===== config.mk =====
export PLATFORM = ihp-sg13g2
export DESIGN_NAME = iram_loader
export DESIGN_NICKNAME = d
export VERILOG_FILES = /design/src/rtl/iram_loader_pkg.sv /design/src/rtl/iram_word_packer.sv /design/src/rtl/iram_loader.sv
export SDC_FILE = /design/constraint.sdc
export NUM_CORES = 1
export LEC_CHECK = 0
export BUFFER_PORTS_ARGS = -buffer_cell sg13g2_buf_2
export CAP_MARGIN = 20
export CORE_ASPECT_RATIO = 1.4
export CORE_MARGIN = 25
export CORE_UTILIZATION = 35
export CTS_CLUSTER_DIAMETER = 30
export DETAILED_ROUTE_END_ITERATION = 10
export GPL_TIMING_DRIVEN = 0
export SYNTH_ARGS = -nofsm -noshare
export SYNTH_HDL_FRONTEND = slang
export SYNTH_HIERARCHICAL = 1
export SYNTH_SLANG_ARGS = --single-unit

===== constraint.sdc =====
create_clock -name clk -period 1.8 [get_ports clk]
set_input_delay 0.27 -clock clk [delete_from_list [all_inputs] [get_ports clk]]
set_output_delay 0.27 -clock clk [all_outputs]
set_load 0.03 [all_outputs]

===== src/rtl/iram_loader_pkg.sv =====
// iram_loader_pkg: shared state encoding and sizing constants for the IRAM loader
package iram_loader_pkg;
  localparam int IRAM_ADR_W = 12;
  localparam int BYTES_PER_WORD = 4;
  typedef enum logic [2:0] {
    IDLE    = 3'd0,
    COLLECT = 3'd1,
    WRITE   = 3'd2,
    RB_ADR  = 3'd3,
    RB_CAP  = 3'd4
  } state_t;
endpackage


===== src/rtl/iram_word_packer.sv =====
// iram_word_packer: packs a byte stream into 32-bit words with selectable lane order
module iram_word_packer
  import iram_loader_pkg::*;
#(
  parameter bit LITTLE_END = 1'b1
) (
  input  logic        clk,
  input  logic        rst,
  input  logic        strobe_i,
  input  logic [7:0]  byte_i,
  input  logic        clear_i,
  output logic [31:0] word_o,
  output logic        word_ready_o
);
  logic [1:0]  idx_q, idx_d;
  logic [31:0] word_q, word_d;
  logic [1:0]  lane;
  // lane insert and byte-index advance; clear wins over a simultaneous byte
  always_comb begin
    lane = LITTLE_END ? idx_q : ~idx_q;
    idx_d = clear_i ? 2'd0 : strobe_i ? idx_q + 2'd1 : idx_q;
    word_d = clear_i ? 32'd0 : word_q;
    if (strobe_i && !clear_i) word_d[{lane, 3'b000} +: 8] = byte_i;
  end
  // byte index and partial word storage
  always_ff @(posedge clk) begin
    if (rst) begin
      idx_q  <= '0;
      word_q <= '0;
    end else begin
      idx_q  <= idx_d;
      word_q <= word_d;
    end
  end
  assign word_o       = word_q;
  assign word_ready_o = strobe_i && !clear_i && idx_q == 2'(BYTES_PER_WORD - 1);
endmodule


===== src/rtl/iram_loader.sv =====
// iram_loader: byte-stream loader and single-word readback engine for the instruction RAM
module iram_loader
  import iram_loader_pkg::*;
#(
  parameter int ADR_W      = IRAM_ADR_W,
  parameter int CNT_W      = 13,
  parameter bit LITTLE_END = 1'b1
) (
  input  logic             clk,
  input  logic             rst,
  input  logic             ld_start,
  input  logic [ADR_W-1:0] ld_adr,
  input  logic [CNT_W-1:0] ld_words,
  input  logic             ld_abort,
  input  logic             rx_valid,
  input  logic [7:0]       rx_data,
  output logic             rx_ready,
  output logic [ADR_W-1:0] i_ram_wadr,
  output logic [31:0]      i_ram_wdata,
  output logic             i_ram_wen,
  input  logic             rb_req,
  input  logic [ADR_W-1:0] rb_adr,
  output logic             i_read_sel,
  output logic [ADR_W-1:0] i_ram_radr,
  input  logic [31:0]      i_ram_rdata,
  output logic             rb_valid,
  output logic [31:0]      rb_data,
  output logic             ld_busy,
  output logic             ld_done
);
  state_t           state_q, state_d;
  logic [ADR_W-1:0] ptr_q, ptr_d, rb_adr_q, rb_adr_d;
  logic [CNT_W-1:0] cnt_q, cnt_d;
  logic [31:0]      rb_data_q, rb_data_d, word;
  logic             rb_valid_q, rb_valid_d, zero_done_q, zero_done_d;
  logic             word_ready, start_ld, last_word;
  assign start_ld  = state_q == IDLE && ld_start && ld_words != '0;
  assign last_word = cnt_q == CNT_W'(1);
  iram_word_packer #(.LITTLE_END(LITTLE_END)) u_packer (
    .clk          (clk),
    .rst          (rst),
    .strobe_i     (rx_valid & rx_ready),
    .byte_i       (rx_data),
    .clear_i      (state_q != COLLECT || ld_abort),
    .word_o       (word),
    .word_ready_o (word_ready)
  );
  // state register
  always_ff @(posedge clk) begin
    if (rst) state_q <= IDLE;
    else     state_q <= state_d;
  end
  // next state; abort from any busy state returns to IDLE, start beats readback
  always_comb begin
    state_d = state_q;
    case (state_q)
      IDLE:    state_d = start_ld ? COLLECT : (rb_req && !ld_start) ? RB_ADR : IDLE;
      COLLECT: state_d = word_ready ? WRITE : COLLECT;
      WRITE:   state_d = last_word ? IDLE : COLLECT;
      RB_ADR:  state_d = RB_CAP;
      RB_CAP:  state_d = IDLE;
      default: state_d = IDLE;
    endcase
    if (ld_abort && state_q != IDLE) state_d = IDLE;
  end
  // datapath next values: write pointer, word counter, readback capture, zero-length done
  always_comb begin
    ptr_d       = start_ld ? ld_adr : state_q == WRITE ? ptr_q + 1'b1 : ptr_q;
    cnt_d       = start_ld ? ld_words : state_q == WRITE ? cnt_q - 1'b1 : cnt_q;
    rb_adr_d    = (state_q == IDLE && rb_req && !ld_start) ? rb_adr : rb_adr_q;
    rb_valid_d  = state_q == RB_CAP && !ld_abort;
    rb_data_d   = rb_valid_d ? i_ram_rdata : rb_data_q;
    zero_done_d = state_q == IDLE && ld_start && ld_words == '0;
  end
  // datapath registers
  always_ff @(posedge clk) begin
    if (rst) begin
      ptr_q       <= '0;
      cnt_q       <= '0;
      rb_adr_q    <= '0;
      rb_data_q   <= '0;
      rb_valid_q  <= 1'b0;
      zero_done_q <= 1'b0;
    end else begin
      ptr_q       <= ptr_d;
      cnt_q       <= cnt_d;
      rb_adr_q    <= rb_adr_d;
      rb_data_q   <= rb_data_d;
      rb_valid_q  <= rb_valid_d;
      zero_done_q <= zero_done_d;
    end
  end
  // outputs decoded from the current state; read select and write strobe are exclusive by state
  always_comb begin
    rx_ready    = state_q == COLLECT;
    i_ram_wen   = state_q == WRITE;
    i_ram_wadr  = ptr_q;
    i_ram_wdata = word;
    i_read_sel  = state_q == RB_ADR || state_q == RB_CAP;
    i_ram_radr  = rb_adr_q;
    rb_valid    = rb_valid_q;
    rb_data     = rb_data_q;
    ld_busy     = state_q != IDLE;
    ld_done     = zero_done_q || (state_q == WRITE && last_word && !ld_abort);
  end
endmodule


# Word level (Yosys, flattened, before mapping)
# Cells that the tools add are included.
[word_totals]
regBits = 108
input_bits = 83
output_inout_bits = 94
elab_cells = 60
[classes]
n_addsub = 4
n_eq_ne = 7
shift = 2
muxes = 12
n_bitwise = 1
reduce_logical = 25
[ops]
columns = ["cell", "n"]
rows = [
  ["2-to-1 mux 32 bit", 2],
  ["bitwise mux 32 bit", 1],
  ["variable shift 8 x 7 -> 32 bit, first input constant", 1],
  ["variable part select 8 x 7 -> 32 bit", 1],
  ["2-to-1 mux 13 bit", 2],
  ["2-to-1 mux 12 bit", 2],
  ["== test 13 x 1 -> 1 bit, second input constant", 1],
  ["zero test 13 bit", 1],
  ["nonzero test 13 bit", 1],
  ["subtractor 13 x 1 -> 13 bit, second input constant", 1],
  ["adder 12 x 1 -> 12 bit, second input constant", 1],
  ["logical AND 1 bit", 12],
  ["case mux 3 bit (4 select lines)", 1],
  ["negator 5 -> 7 bit", 1],
  ["== test 3 x 2 -> 1 bit, second input constant", 2],
  ["2-to-1 mux 2 bit", 3],
  ["OR reduction 2 bit", 2],
  ["== test 3 x 1 -> 1 bit, second input constant", 1],
  ["== test 3 bit, second input constant", 1],
  ["zero test 1 bit", 3],
  ["zero test 3 bit", 1],
  ["logical OR 1 bit", 3],
  ["inequality test 3 x 1 -> 1 bit, second input constant", 1],
  ["nonzero test 3 bit", 1],
  ["5 further kinds", 5],
]

# Longest topological paths before layout
# Gate-level depths: netlist of the first run.
[logic_depth]
word_depth = 7
depth_mapped = 11
mapped_depth_nobuf = 9

# Hierarchy
# The synthesis of the first run kept the hierarchy.
[modules_own_cells]
columns = ["module", "instances", "cells_per_inst", "area_each_um2", "seq_area_each_um2"]
rows = [
  ["iram_loader", 1, 400, 6664.3, 3625.2],
  ["iram_word_packer", 1, 164, 2975.6, 1665.6],
]

# Least setup slack after synthesis of the first run
# Ideal clock, no wire load.
[synth_path]
path_kind = "reg2reg"
startpoint = "register state_q[2]"
endpoint = "register u_packer.word_q[0], in the netlist u_packer/word_o[0]"
setup_time_ps = 122
arrival_ps = 1598
t_required_ps = 1678
slack_ps = 80
stages_incl_launch_ff = 7
n_path_buf = 1
synth_period_minus_slack_ps = 1720
cell_sequence = "dfrbpq_1 > buf_16 > nor3_1 > and2_1 > inv_4 > nor4_2 > mux2_1"
[synth_via]
elab_cells_between_ends = 9
classes_between = "2 x eq/ne; 3 x mux; 1 x bitwise; 3 x reduce/logical"
[synth_rtl]
columns = ["item", "line_no", "source"]
rows = [
  ["start, declared", "iram_loader.sv:31", "state_t state_q, state_d;"],
  ["start signal, assigned", "iram_loader.sv:51", "else state_q <= state_d;"],
  ["== test 3 x 1 -> 1 bit", "iram_loader.sv:95", "rx_ready = state_q == COLLECT;"],
  ["net rx_ready", "iram_loader.sv:17", "output logic rx_ready,"],
  ["AND 1 bit", "iram_loader.sv:42", ".strobe_i (rx_valid & rx_ready),"],
  ["logical AND 1 bit", "iram_word_packer.sv:23", "if (strobe_i && !clear_i) word_d[{lane, 3'b000} +: 8] = byte_i;"],
  ["2-to-1 mux 32 bit", "iram_word_packer.sv:23", ""],
  ["end signal, assigned", "iram_word_packer.sv:32", "word_q <= word_d;"],
  ["end, declared", "iram_word_packer.sv:16", "logic [31:0] word_q, word_d;"],
]
# The timed path passes the listed nets, and every way through them passes these cells.
# A chain may end at the register's enable or synchronous reset.

# Final worst setup path of the first run
[layout_path]
startpoint = "register state_q[2]"
endpoint = "register u_packer.word_q[1], in the netlist u_packer/word_o[1]"
[layout_via]
elab_chain_len = 5
elab_cells_between_ends = 9
classes_between = "2 x eq/ne; 3 x mux; 1 x bitwise; 3 x reduce/logical"
[layout_lines]
columns = ["item", "line_no", "source"]
rows = [
  ["inequality test 3 x 1 -> 1 bit", "iram_loader.sv:44", ".clear_i (state_q != COLLECT || ld_abort),"],
  ["logical OR 1 bit", "iram_loader.sv:44", ""],
  ["2-to-1 mux 32 bit or zero test 1 bit (tied branches)", "iram_word_packer.sv:22, iram_word_packer.sv:23", ""],
  ["bitwise mux 32 bit or logical AND 1 bit (tied branches)", "iram_word_packer.sv:23", ""],
  ["2-to-1 mux 32 bit *", "iram_word_packer.sv:23", ""],
]
# Mark *: on every way between the ends. The rest lies on a longest branch, timed or not.

==> results of run 1 <==
final timing paths:
path	depth (start not counted)	slack, ns	startpoint	endpoint
setup / recovery	7	0.09	state_q[2]$_SDFF_PP0_	u_packer/word_o[1]$_SDFF_PP0_
hold / removal	3	0.14	rb_adr[9]	i_ram_radr[9]$_SDFFE_PP0P_
setup reg to reg	7	0.09	state_q[2]$_SDFF_PP0_	u_packer/word_o[1]$_SDFF_PP0_
hold reg to reg	2	0.29	u_packer/word_o[13]$_SDFF_PP0_	u_packer/word_o[13]$_SDFF_PP0_
where the power goes:
group          total, uW  internal [uW]  switching, uW
clock               2040           1340            706
combinational        508            206            301
sequential          3400           3360           48.9
repair_timing:
item / CTS / global route
setup buffers: 1 / 0
resized for setup: 2 / 3
hold buffers: 0 / 0
hold endpoints to repair: 0 / 0
endpoints found under the setup margin: 26 / 17
pin swaps: 1 / 1
metrics by stage:
stage | area [um2] | setup TNS (ns)
floorplan | 10410 | 0
global placement | 12000 | -0.3267
detailed placement | 12230 | -3.676
CTS | 13020 | 0
global route | 13020 | 0
finish | 13020 | 0
worst register-to-register path, delay by kind of cell, from the launching register on:
kind | cells | stage delay (ns)
simple gates | 3 | 0.86
mux | 1 | 0.27
flops | 1 | 0.20
buf+inv | 3 | 0.26
sequential cells by signal (all words and copies together) (netlist names):
| signal | count |
|---|---|
| rb_data | 32 |
| u_packer/word_o | 32 |
| cnt_q | 13 |
| i_ram_radr | 12 |
| i_ram_wadr | 12 |
| state_q | 3 |
| u_packer/idx_q | 2 |
| rb_valid | 1 |
| zero_done_q | 1 |
cell type report:
class | instances | area, um2
Sequential cell | 108 | 5291
Inverter | 37 | 208.7
Clock buffer | 17 | 749.3
Tie cell | 108 | 783.8
Multi-Input combinational cell | 379 | 3703
Clock inverter | 4 | 21.77
Fill cell | 1651 | 13910
Timing Repair Buffer | 208 | 1833
Buffer | 38 | 431.8
routing by layer:
layer / track usage [%] / routed length (um) / up-vias
Metal1: - / - / 2516
Metal2: 17.17 / 12800 / 2052
Metal3: 11.36 / 11180 / 58
Metal4: 0 / 239 / 2
Metal5: 0 / 3 / -
cells in the final DEF, fill, tap and decap left out, drive strengths merged:
| cell type | Yosys | final |
|---|---|---|
| nor2b | 14 | 14 |
| xnor2 | 11 | 11 |
| and2 | 3 | 3 |
| nand3b | 4 | 4 |
| nand3 | 15 | 15 |
| mux2 | 24 | 24 |
| xor2 | 11 | 11 |
| a21oi | 67 | 67 |
| nor3 | 39 | 39 |
| a21o | 2 | 2 |
| nand2b | 6 | 6 |
| o21ai | 30 | 30 |
| inv | 37 | 41 |
| dfrbpq | 108 | 108 |
| nor2 | 21 | 21 |
| nor4 | 10 | 10 |
| tiehi | 2 | 108 |
| or3 | 1 | 1 |
| nand4 | 7 | 7 |
| nand2 | 107 | 107 |
| or2 | 4 | 4 |
| and3 | 3 | 3 |
| buf | 38 | 263 |
kinds of logic (layout without fill, tap and decap cells):
family,count (synthesis),after routing,share of synthesized area (%)
flip-flops,108,108,54.88
AO/OA/AOI/OAI,99,99,9.392
multiplexers,24,24,4.517
buffers and inverters,75,304,6.625
other,2,108,0.1506
AND/OR/NAND/NOR,234,234,21.12
XOR/XNOR,22,22,3.313
==> metrics.md, run 1 <==
| Metric | Value |
|---|---|
| Outcome | finished, violations left |
| Failing checks | max-fanout violations |
| Syn Std Cell Area | ~0.0096 mm2 |
| Die X | around 190 um |
| Final setup violating endpoints | 0 |
| DRC errors left | 0 |
| Type of the worst setup path | flip-flop to flip-flop |
| CTS Sinks | ~110 |
| Post-route clock period utilization | roughly 95% |
| RSZ-0062 raised after global routing | no |
| Worst-Margin Slew | around 0.57 ns |
| Commonest cells in the netlist | dfrbpq_1 (108), nand2_1 (107), a21oi_1 (67), inv_1 (36), nor3_1 (35) |
| Hold WS | around 0.14 ns |
| Setup ws final | just over 0.09 ns |
| CP Capture Type | flip-flop |
| Initial Util | around 36% |
| Io pins | between 150 and 200 |
| Mapped Cells | approximately 560 |
| CP required | just under 2 ns |
| Synth Register Bits | 108 |
| Num CTS Buffers | 17 |
| CTS max path bufs | 2 |
| Crit path largest cell delay | around 0.48 ns |
| Syn Area/Cell | around 17 um2 |
| Max Slew Vio Count | 0 |
| CP max-delay cell | nor4_2 |
| P per Cell Area | roughly 460 mW/mm2 |
| RePlAce Congestion | between 0.5 and 0.6 |
| Synth unique cells | 33 |
| Arrival time worst endpoint | around 1.9 ns |
| ANT nets after route | 0 |
| Register area share after synthesis | 54.88% |
| Gr ovfl total | 0 |
| Largest area contributor in the netlist | dfrbpq_1 |
| Core box area | between 0.02 and 0.03 mm2 |
| Layout net count | between 900 and 1000 |
| Die H | about 250 um |
| DR WL/cell | about 27 um |
| Share of cells above drive strength 1 | about a quarter |
| I/O Buffers | ~180 |
| Tmin final | ~1.7 ns |
| Area fraction of the dominant cell type after synthesis | a little over half |
| Buffers and inverters on the worst path | 3 |
| Antenna cell count | 0 |
| DR pass1 iterations | 4 |
| Via Count | approximately 4600 |
| Final non-filler cell total | about 900 |
| Worst Hold Class | primary input to flip-flop |
| H-tree depth | 4 |
| Clock Latency Late Sink | 0.30 ns |
| Most common cell in the synthesized netlist | dfrbpq_1 |
| Setup Skew | between 0.005 and 0.006 ns |
| Largest net degree at the start of global routing | 17 |
| CP Max Fanout | 8 |
| Dominant synthesized flop cell | dfrbpq_1 |
| Total Routing Usage GR | under 10% |
| Area delta synth->final | 35.08% |
| DP Cell Count | about 880 |
| Slew margin rel. | between 70 and 80% |
| First-pass GRT wire length | roughly 36 mm |
| CP Cell Sequence | buf_16 > buf_2 > nor3_2 > and2_1 > inv_4 > nor4_2 > mux2_1 |
| Yosys warns | 4 |
| Clock slew seen by the registers of the worst setup and hold paths | roughly 0.030 ns |
| Total Power | slightly below 6000 uW |
| Final core utilization | ~48% |
| Vias per inst | 5.148 |
| Final wirelength | approximately 24 mm |
| Worst ir drop on vdd | about 9.5 mV |
| Tap Cells | 0 |
| Leak pwr | 0.9279 uW |
| Max Cap Viol | 0 |
| FP Rows | slightly above 50 |
| CTS Root Cell | buf_8 |
| DRT iter0 DRCs | 170 |
| CTS tree | done |
| Synth area leaders | dfrbpq_1 (55%), nand2_1 (8.1%), a21oi_1 (6.3%) |
| Place WS | -0.2633 ns |
| Critical Path Start Type | flip-flop |
| Hold Fails Final Rpt | 0 |
| Die area | between 0.04 and 0.05 mm2 |
| DPL Wire Length | ~20 mm |
| Max-fanout violation count | 1 |
| Fmax | approximately 0.59 GHz |
| Initial antenna violation count | 0 |
| Top delay family on crit path | simple AND/OR/NAND/NOR gates |
| Number of global-route vias before repair | just under 5000 |
No activity file was read; power rests on OpenSTA's default activity.
==> run 2, diff against run 1 <==
--- a/config.mk
+++ b/config.mk
@@ -15,5 +15,4 @@
 export GPL_TIMING_DRIVEN = 0
 export SYNTH_ARGS = -nofsm -noshare
 export SYNTH_HDL_FRONTEND = slang
-export SYNTH_HIERARCHICAL = 1
 export SYNTH_SLANG_ARGS = --single-unit
==> metrics.md, run 2 <==
| Metric | Value |
|---|---|
| DP Cell Count | 893 (+1.8%) |
| ANT nets after route | 0 (unchanged) |
| Total Routing Usage GR | 7.387% (+0.40 points) |
| Final wirelength | 25.89 mm (+6.9%) |
| Reg2reg end | u_packer.word_o[27]$_SDFF_PP0_ |
| Area delta synth->final | 35.50% |
| Io pins | 177 (unchanged) |
| R2R depth | 10 (+3) |
| Tmin final | 1.691 ns (-0.01805 ns) |
| Max Slew Vio Count | 0 (unchanged) |
| Hold path startpoint | i_ram_rdata[1] |
| Setup Skew | 0.004080 ns (-0.001370 ns) |
| Yosys warns | 1 (-3) |
| Top delay family on crit path | buffers and inverters |
| Num CTS Buffers | 17 (unchanged) |
| FF-to-FF setup slack | 0.16 ns (+0.07 ns) |
| Worst Hold Class | primary input to flip-flop |
| Arrival time worst endpoint | 1.42 ns (-0.46 ns) |
| CTS max path bufs | 2 (unchanged) |
| Type of the worst setup path | flip-flop to output port |
| Tap Cells | 0 (unchanged) |
| Reg2reg start | state_q[0]$_SDFF_PP0_ |
| RSZ-0062 raised after global routing | no |
| Initial Util | 35.80% (about the same) |
| Worst Hold End | rb_data[1]$_SDFFE_PP0P_ |
| Failing checks | max-fanout violations |
| Slew margin rel. | 83.29% (+6.0 points) |
| Worst ir drop on vdd | 12.49 mV (+31%) |
| DRC errors left | 0 (unchanged) |
| Die H | 246.0 um (-0.14%) |
| Register area share after synthesis | 55.08% (+0.19 points) |
| Most used cell, CP | buf_2 |
| Grt peak-use layer | Metal2 |
| Syn Area/Cell | 16.56 um2 (-3.1%) |
| Gr ovfl total | 0 (unchanged) |
| CTS Root Cell | buf_8 |
| Dominant synthesized flop cell | dfrbpq_1 |
| Hold path cells | 3 (unchanged) |
| Layout net count | 998 (+1.8%) |
| Commonest cells after routing, fill and taps aside | buf_2 (196), nand2_1 (123), dfrbpq_1 (108), tiehi (108), a21oi_1 (93) |
| Global-route Metal2 utilization | 18.81% (+1.6 points) |
| # fillers | 1638 (-0.79%) |
| CP Capture Type | output port |
| Via Count | 4968 (+7.3%) |
| Post-route cell area | 0.01302 mm2 (about the same) |
| Hold Fails Final Rpt | 0 (unchanged) |
| Fmax | 0.5913 GHz (+1.1%) |
| Setup TNS | 0 ns (unchanged) |
| Initial antenna violation count | 0 (unchanged) |
| Final setup violating endpoints | 0 (unchanged) |
| First-pass GRT wire length | 38.26 mm (+6.9%) |
| Leading cell type in the layout, fill and taps excluded | buf_2 |
| Global Route Metal4 Usage | 0.1692% (+0.17 points) |
| CTS Hold Buffers Added | 0 (unchanged) |
| Core box area | 0.02684 mm2 (-0.34%) |
| Buffers and inverters on the worst path | 6 (+3) |
| Number of global-route vias before repair | 5169 (+5.2%) |
| Crit path largest cell delay | 0.20 ns (-0.28 ns) |
| Vias per inst | 5.418 (+5.2%) |
| CP Cell Sequence | buf_8 > buf_2 > inv_2 > nand2_2 > buf_2 > buf_2 > nor2_1 > a21o_1 > buf_2 |
| RePlAce Congestion | 0.5607 (-2.1%) |
| Largest net degree at the start of global routing | 17 (unchanged) |
| Metal3 global-route usage | 11.36% (unchanged) |
| Max-fanout violation count | 1 (unchanged) |
| Synth Register Bits | 108 (unchanged) |
| Die area | 0.04675 mm2 (-0.26%) |
| Final core utilization | 48.51% (+0.15 points) |
| Antenna cell count | 0 (unchanged) |
| DPL Wire Length | 21.16 mm (+4.5%) |
| Clock Latency Late Sink | 0.30 ns (about the same) |
| Synth area leaders | dfrbpq_1 (55%), nand2_1 (9.3%), a21oi_1 (8.8%) |
| Most common cell in the synthesized netlist | nand2_1 |
| Area fraction of the dominant cell type after synthesis | 55.08% (+0.19 points) |
| Largest area contributor in the netlist | dfrbpq_1 |
| Die X | 190.0 um (-0.12%) |
| DR WL/cell | 28.23 um (+4.8%) |
| Synth unique cells | 37 (+12%) |
| CP required | 1.53 ns (-0.44 ns) |
| Mapped Cells | 580 (+2.8%) |
| Outcome | finished, violations left |
| Commonest cells in the netlist | nand2_1 (123), dfrbpq_1 (108), a21oi_1 (93), nand3_1 (34), inv_1 (24) |
| DP Area | 0.01220 mm2 (-0.27%) |
| Worst-Margin Slew | 0.4189 ns (-0.1503 ns) |
| H-tree depth | 4 (unchanged) |
| CP max-delay cell | dfrbpq_1 |
| Clock slew seen by the registers of the worst setup and hold paths | 0.03 ns (about the same) |
| Register area | 0.005291 mm2 (unchanged) |
| Share of cells above drive strength 1 | 26.61% (+1.7 points) |
| DR pass1 iterations | 4 (unchanged) |
| Max Cap Viol | 0 (unchanged) |
| CP Max Fanout | 8 (unchanged) |
| P per Cell Area | 461.8 mW/mm2 (+0.97%) |
| FP Rows | 51 (unchanged) |
| Multi-input logic area | 0.003651 mm2 (-1.4%) |
| Final non-filler cell total | 917 (+2.0%) |
| Leak pwr | 0.9264 uW (-0.16%) |
| CTS tree | done |
| Syn Std Cell Area | 0.009607 mm2 (-0.34%) |
| Critical Path Start Type | flip-flop |
| DRT iter0 DRCs | 246 (+45%) |
| I/O Buffers | 175 (unchanged) |
| CTS Sinks | 108 (unchanged) |
| Post-route clock period utilization | 93.96% (-1.0 points) |
-- run 2: how the worst max path moves through the flow --
stage	from	to	slack (ns)	cells after the start
final	state_q[0]$_SDFF_PP0_	ld_done	0.11	9
after global routing	state_q[0]$_SDFF_PP0_	ld_done	0.04	9
after CTS	state_q[2]$_SDFF_PP0_	cnt_q[4]$_SDFFE_PP0P_	0.02	12
after detailed placement	state_q[2]$_SDFF_PP0_	cnt_q[11]$_SDFFE_PP0P_	-0.08	11
after global placement	rst	rb_data[27]$_SDFFE_PP0P_	0.32	4
after floorplan	cnt_q[6]$_SDFFE_PP0P_	ld_done	0.58	4
-- run 2: cell families after synthesis --
kind of cell,share of synthesized area [%]
AND/OR/NAND/NOR,23.36
other,0.07555
XOR/XNOR,1.511
AO/OA/AOI/OAI,13.01
buffers and inverters,6.969
flip-flops,55.08
-- run 2: layout make-up --
cell class / instances / area share [%]
sequential: 108 / 40.64
clock inverter: 4 / 0.1672
buffer: 46 / 4.056
timing repair buffer: 209 / 14.22
clock buffer: 17 / 5.756
multi-input combinational: 400 / 28.04
tie: 108 / 6.021
inverter: 25 / 1.101
-- run 2: what timing repair did --
item                       in CTS  in global routing
setup buffers                   2                  1
pin swaps                       2                  1
setup endpoints to repair      19                 35
gates resized for setup         3                  8
-- run 2: stage by stage --
step / setup slack (ns) / power [uW] / hold WS [ns]
final: 0.1087 / 6012 / 0.1414
after global routing: 0.04099 / 6202 / 0.1047
after CTS: 0.01833 / 6048 / 0.1103
after detailed placement: -0.07710 / 3985 / 0.2893
after global placement: 0.3245 / 3958 / 0.2849
after floorplan: 0.5810 / 3753 / 0.2783
-- run 2: layer usage --
| layer | routed length, um | vias to the layer above |
|---|---|---|
| Metal5 | 0 | - |
| Metal4 | 813 | 0 |
| Metal3 | 11370 | 90 |
| Metal2 | 13710 | 2256 |
| Metal1 | - | 2622 |
-- run 2: worst register-to-register path, delay by kind of cell (launching register included) --
| family | cells | stage delay [ns] |
|---|---|---|
| buffers and inverters | 7 | 0.91 |
| AND/OR/NAND/NOR | 2 | 0.28 |
| AO/OA/AOI/OAI | 1 | 0.10 |
| flip-flops | 1 | 0.21 |
-- run 2: power by group --
| part | switching, uW | internal, uW | total [uW] |
|---|---|---|---|
| Clock | 707 | 1340 | 2040 |
| Sequential | 44.9 | 3350 | 3400 |
| Combinational | 339 | 233 | 572 |
| Total | 1090 | 4920 | 6010 |
==> run 3, diff against run 2 <==
--- a/config.mk
+++ b/config.mk
@@ -10,6 +10,7 @@
 export CORE_ASPECT_RATIO = 1.4
 export CORE_MARGIN = 25
 export CORE_UTILIZATION = 35
+export CTS_BUF_LIST = sg13g2_buf_16
 export CTS_CLUSTER_DIAMETER = 30
 export DETAILED_ROUTE_END_ITERATION = 10
 export GPL_TIMING_DRIVEN = 0
==> metrics.md, run 3 (same netlist as run 2, synthesis figures left out) <==
| Metric | Value |
|---|---|
| Outcome | finished, violations left |
| Failing checks | max-fanout violations |
| CTS Root Cell | buf_16 |
| Hold Fails Final Rpt | 0 (unchanged) |
| Type of the worst setup path | flip-flop to output port |
| I/O Buffers | 175 (unchanged) |
| Max-fanout violation count | 1 (unchanged) |
| Final core utilization | 48.55% (about the same) |
| P per Cell Area | 463.8 mW/mm2 (+0.43%) |
| Tap Cells | 0 (unchanged) |
| Max Slew Vio Count | 0 (unchanged) |
| CP required | 1.53 ns (about the same) |
| Core box area | 0.02684 mm2 (unchanged) |
| Max Cap Viol | 0 (unchanged) |
| Setup Skew | 0.006789 ns (+0.002709 ns) |
| Slew margin rel. | 83.31% (about the same) |
| RePlAce Congestion | 0.5607 (unchanged) |
| Worst-Margin Slew | 0.4186 ns (-0.0003083 ns) |
| Via Count | 4955 (-0.26%) |
| ANT nets after route | 0 (unchanged) |
| Final non-filler cell total | 917 (unchanged) |
| Leak pwr | 0.9261 uW (about the same) |
| Critical Path Start Type | flip-flop |
| Die H | 246.0 um (unchanged) |
| DR pass1 iterations | 4 (unchanged) |
| Num CTS Buffers | 17 (unchanged) |
| Total Routing Usage GR | 7.385% (about the same) |
| Post-route clock period utilization | 93.36% (-0.60 points) |
| Initial Util | 35.80% (unchanged) |
| Arrival time worst endpoint | 1.41 ns (about the same) |
| Final setup violating endpoints | 0 (unchanged) |
| Setup TNS | 0 ns (unchanged) |
| Clock Latency Late Sink | 0.22 ns (-0.08 ns) |
| Worst ir drop on vdd | 6.285 mV (-50%) |
| DP Cell Count | 893 (unchanged) |
| Die X | 190.0 um (unchanged) |
| Gr ovfl total | 0 (unchanged) |
| CTS tree | done |
| Number of global-route vias before repair | 5173 (+0.077%) |
| Setup ws final | 0.1196 ns (+0.01089 ns) |
| DPL Wire Length | 21.16 mm (unchanged) |
| First-pass GRT wire length | 38.25 mm (about the same) |
| DRC errors left | 0 (unchanged) |
| Tmin final | 1.680 ns (-0.01089 ns) |
| Worst Hold Class | primary input to flip-flop |
| Metal3 wire len | 11.33 mm (-0.34%) |
| RSZ-0062 raised after global routing | no |
| Metal4 WL | 935 um (+15%) |
| DR WL/cell | 28.11 um (-0.42%) |
| Io pins | 177 (unchanged) |
| DRT iter0 DRCs | 232 (-5.7%) |
| Final wirelength | 25.78 mm (-0.42%) |
| Place WS | -0.07710 ns (unchanged) |
| Clock slew seen by the registers of the worst setup and hold paths | 0.03 ns (about the same) |
| Fmax | 0.5951 GHz (+0.65%) |
| Post-route cell area | 0.01303 mm2 (about the same) |
| H-tree depth | 4 (unchanged) |
| Largest net degree at the start of global routing | 17 (unchanged) |
| Routed Metal2 length | 13.52 mm (-1.4%) |
| CTS Sinks | 108 (unchanged) |
| Commonest cells after routing, fill and taps aside | buf_2 (195), nand2_1 (123), dfrbpq_1 (108), tiehi (108), a21oi_1 (93) |
| Share of cells above drive strength 1 | 26.39% (-0.22 points) |
| CTS max path bufs | 2 (unchanged) |
| Area delta synth->final | 35.60% (about the same) |
| Layout net count | 998 (unchanged) |
| Antenna cell count | 0 (unchanged) |
| FP Rows | 51 (unchanged) |
| CP Capture Type | output port |
| Leading cell type in the layout, fill and taps excluded | buf_2 |
| Die area | 0.04675 mm2 (unchanged) |
| DP Area | 0.01220 mm2 (unchanged) |
| Vias per inst | 5.403 (-0.26%) |
| Initial antenna violation count | 0 (unchanged) |
| CTS Hold Buffers Added | 0 (unchanged) |
| CP Max Fanout | 8 (unchanged) |
## run 3: cell count changes in the layout (fill, tap and decap cells not counted)
cell | before | now
buf_1 | 44 | 45
buf_16 | 16 | 17
buf_2 | 196 | 195
buf_8 | 8 | 7
nor4_1 | 9 | 10
nor4_2 | 4 | 3
## run 3: what timing repair did
action                                  in CTS  in global routing
pin swaps                                    2                  1
setup buffers                                2                  1
gates resized for setup                      2                  7
endpoints found under the setup margin      19                 35
## run 3: area by class of cell
class | instances | area (um2)
fill | 1639 | 13810
clock inverter | 4 | 21.77
multi-input combinational | 400 | 3640
inverter | 25 | 143.3
clock buffer | 17 | 771.1
buffer | 46 | 528.0
tie | 108 | 783.8
timing repair buffer | 209 | 1849
sequential | 108 | 5291
## run 3: stage by stage
step / hold WS (ns) / total power, uW
final: 0.2208 / 6042
after global routing: 0.1872 / 6231
after CTS: 0.1884 / 6080
after detailed placement: 0.2893 / 3985
after global placement: 0.2849 / 3958
after floorplan: 0.2783 / 3753
## run 3: layer usage
layer,vias up,track usage [%],part of all wire (%)
Metal1,2621,-,-
Metal2,2241,18.86,52
Metal3,93,11.30,44
Metal4,0,0.1880,3.6
Metal5,-,0,0
## run 3: critical path: stages, from the launching register on
cell and delay, ns:
dfrbpq_1 0.20, buf_8 0.09, buf_1 0.18, inv_2 0.11
nand2_2 0.06, buf_2 0.11, buf_2 0.16, nor2_1 0.06
a21o_1 0.12, buf_2 0.12
## run 3: worst paths after layout
kind / slack (ns) / end / cells after the start / start
hold reg to reg: 0.29 / rb_data[11]$_SDFFE_PP0P_ / 2 / rb_data[11]$_SDFFE_PP0P_
setup reg to reg: 0.17 / u_packer.word_o[27]$_SDFF_PP0_ / 10 / state_q[0]$_SDFF_PP0_
hold / removal: 0.22 / rb_data[1]$_SDFFE_PP0P_ / 3 / i_ram_rdata[1]
setup / recovery: 0.12 / ld_done / 9 / state_q[0]$_SDFF_PP0_
## run 3: report_power, final
group | switching [uW] | internal [uW]
clock | 705 | 1370
combinational | 337 | 232
sequential | 44.0 | 3350
total | 1090 | 4960
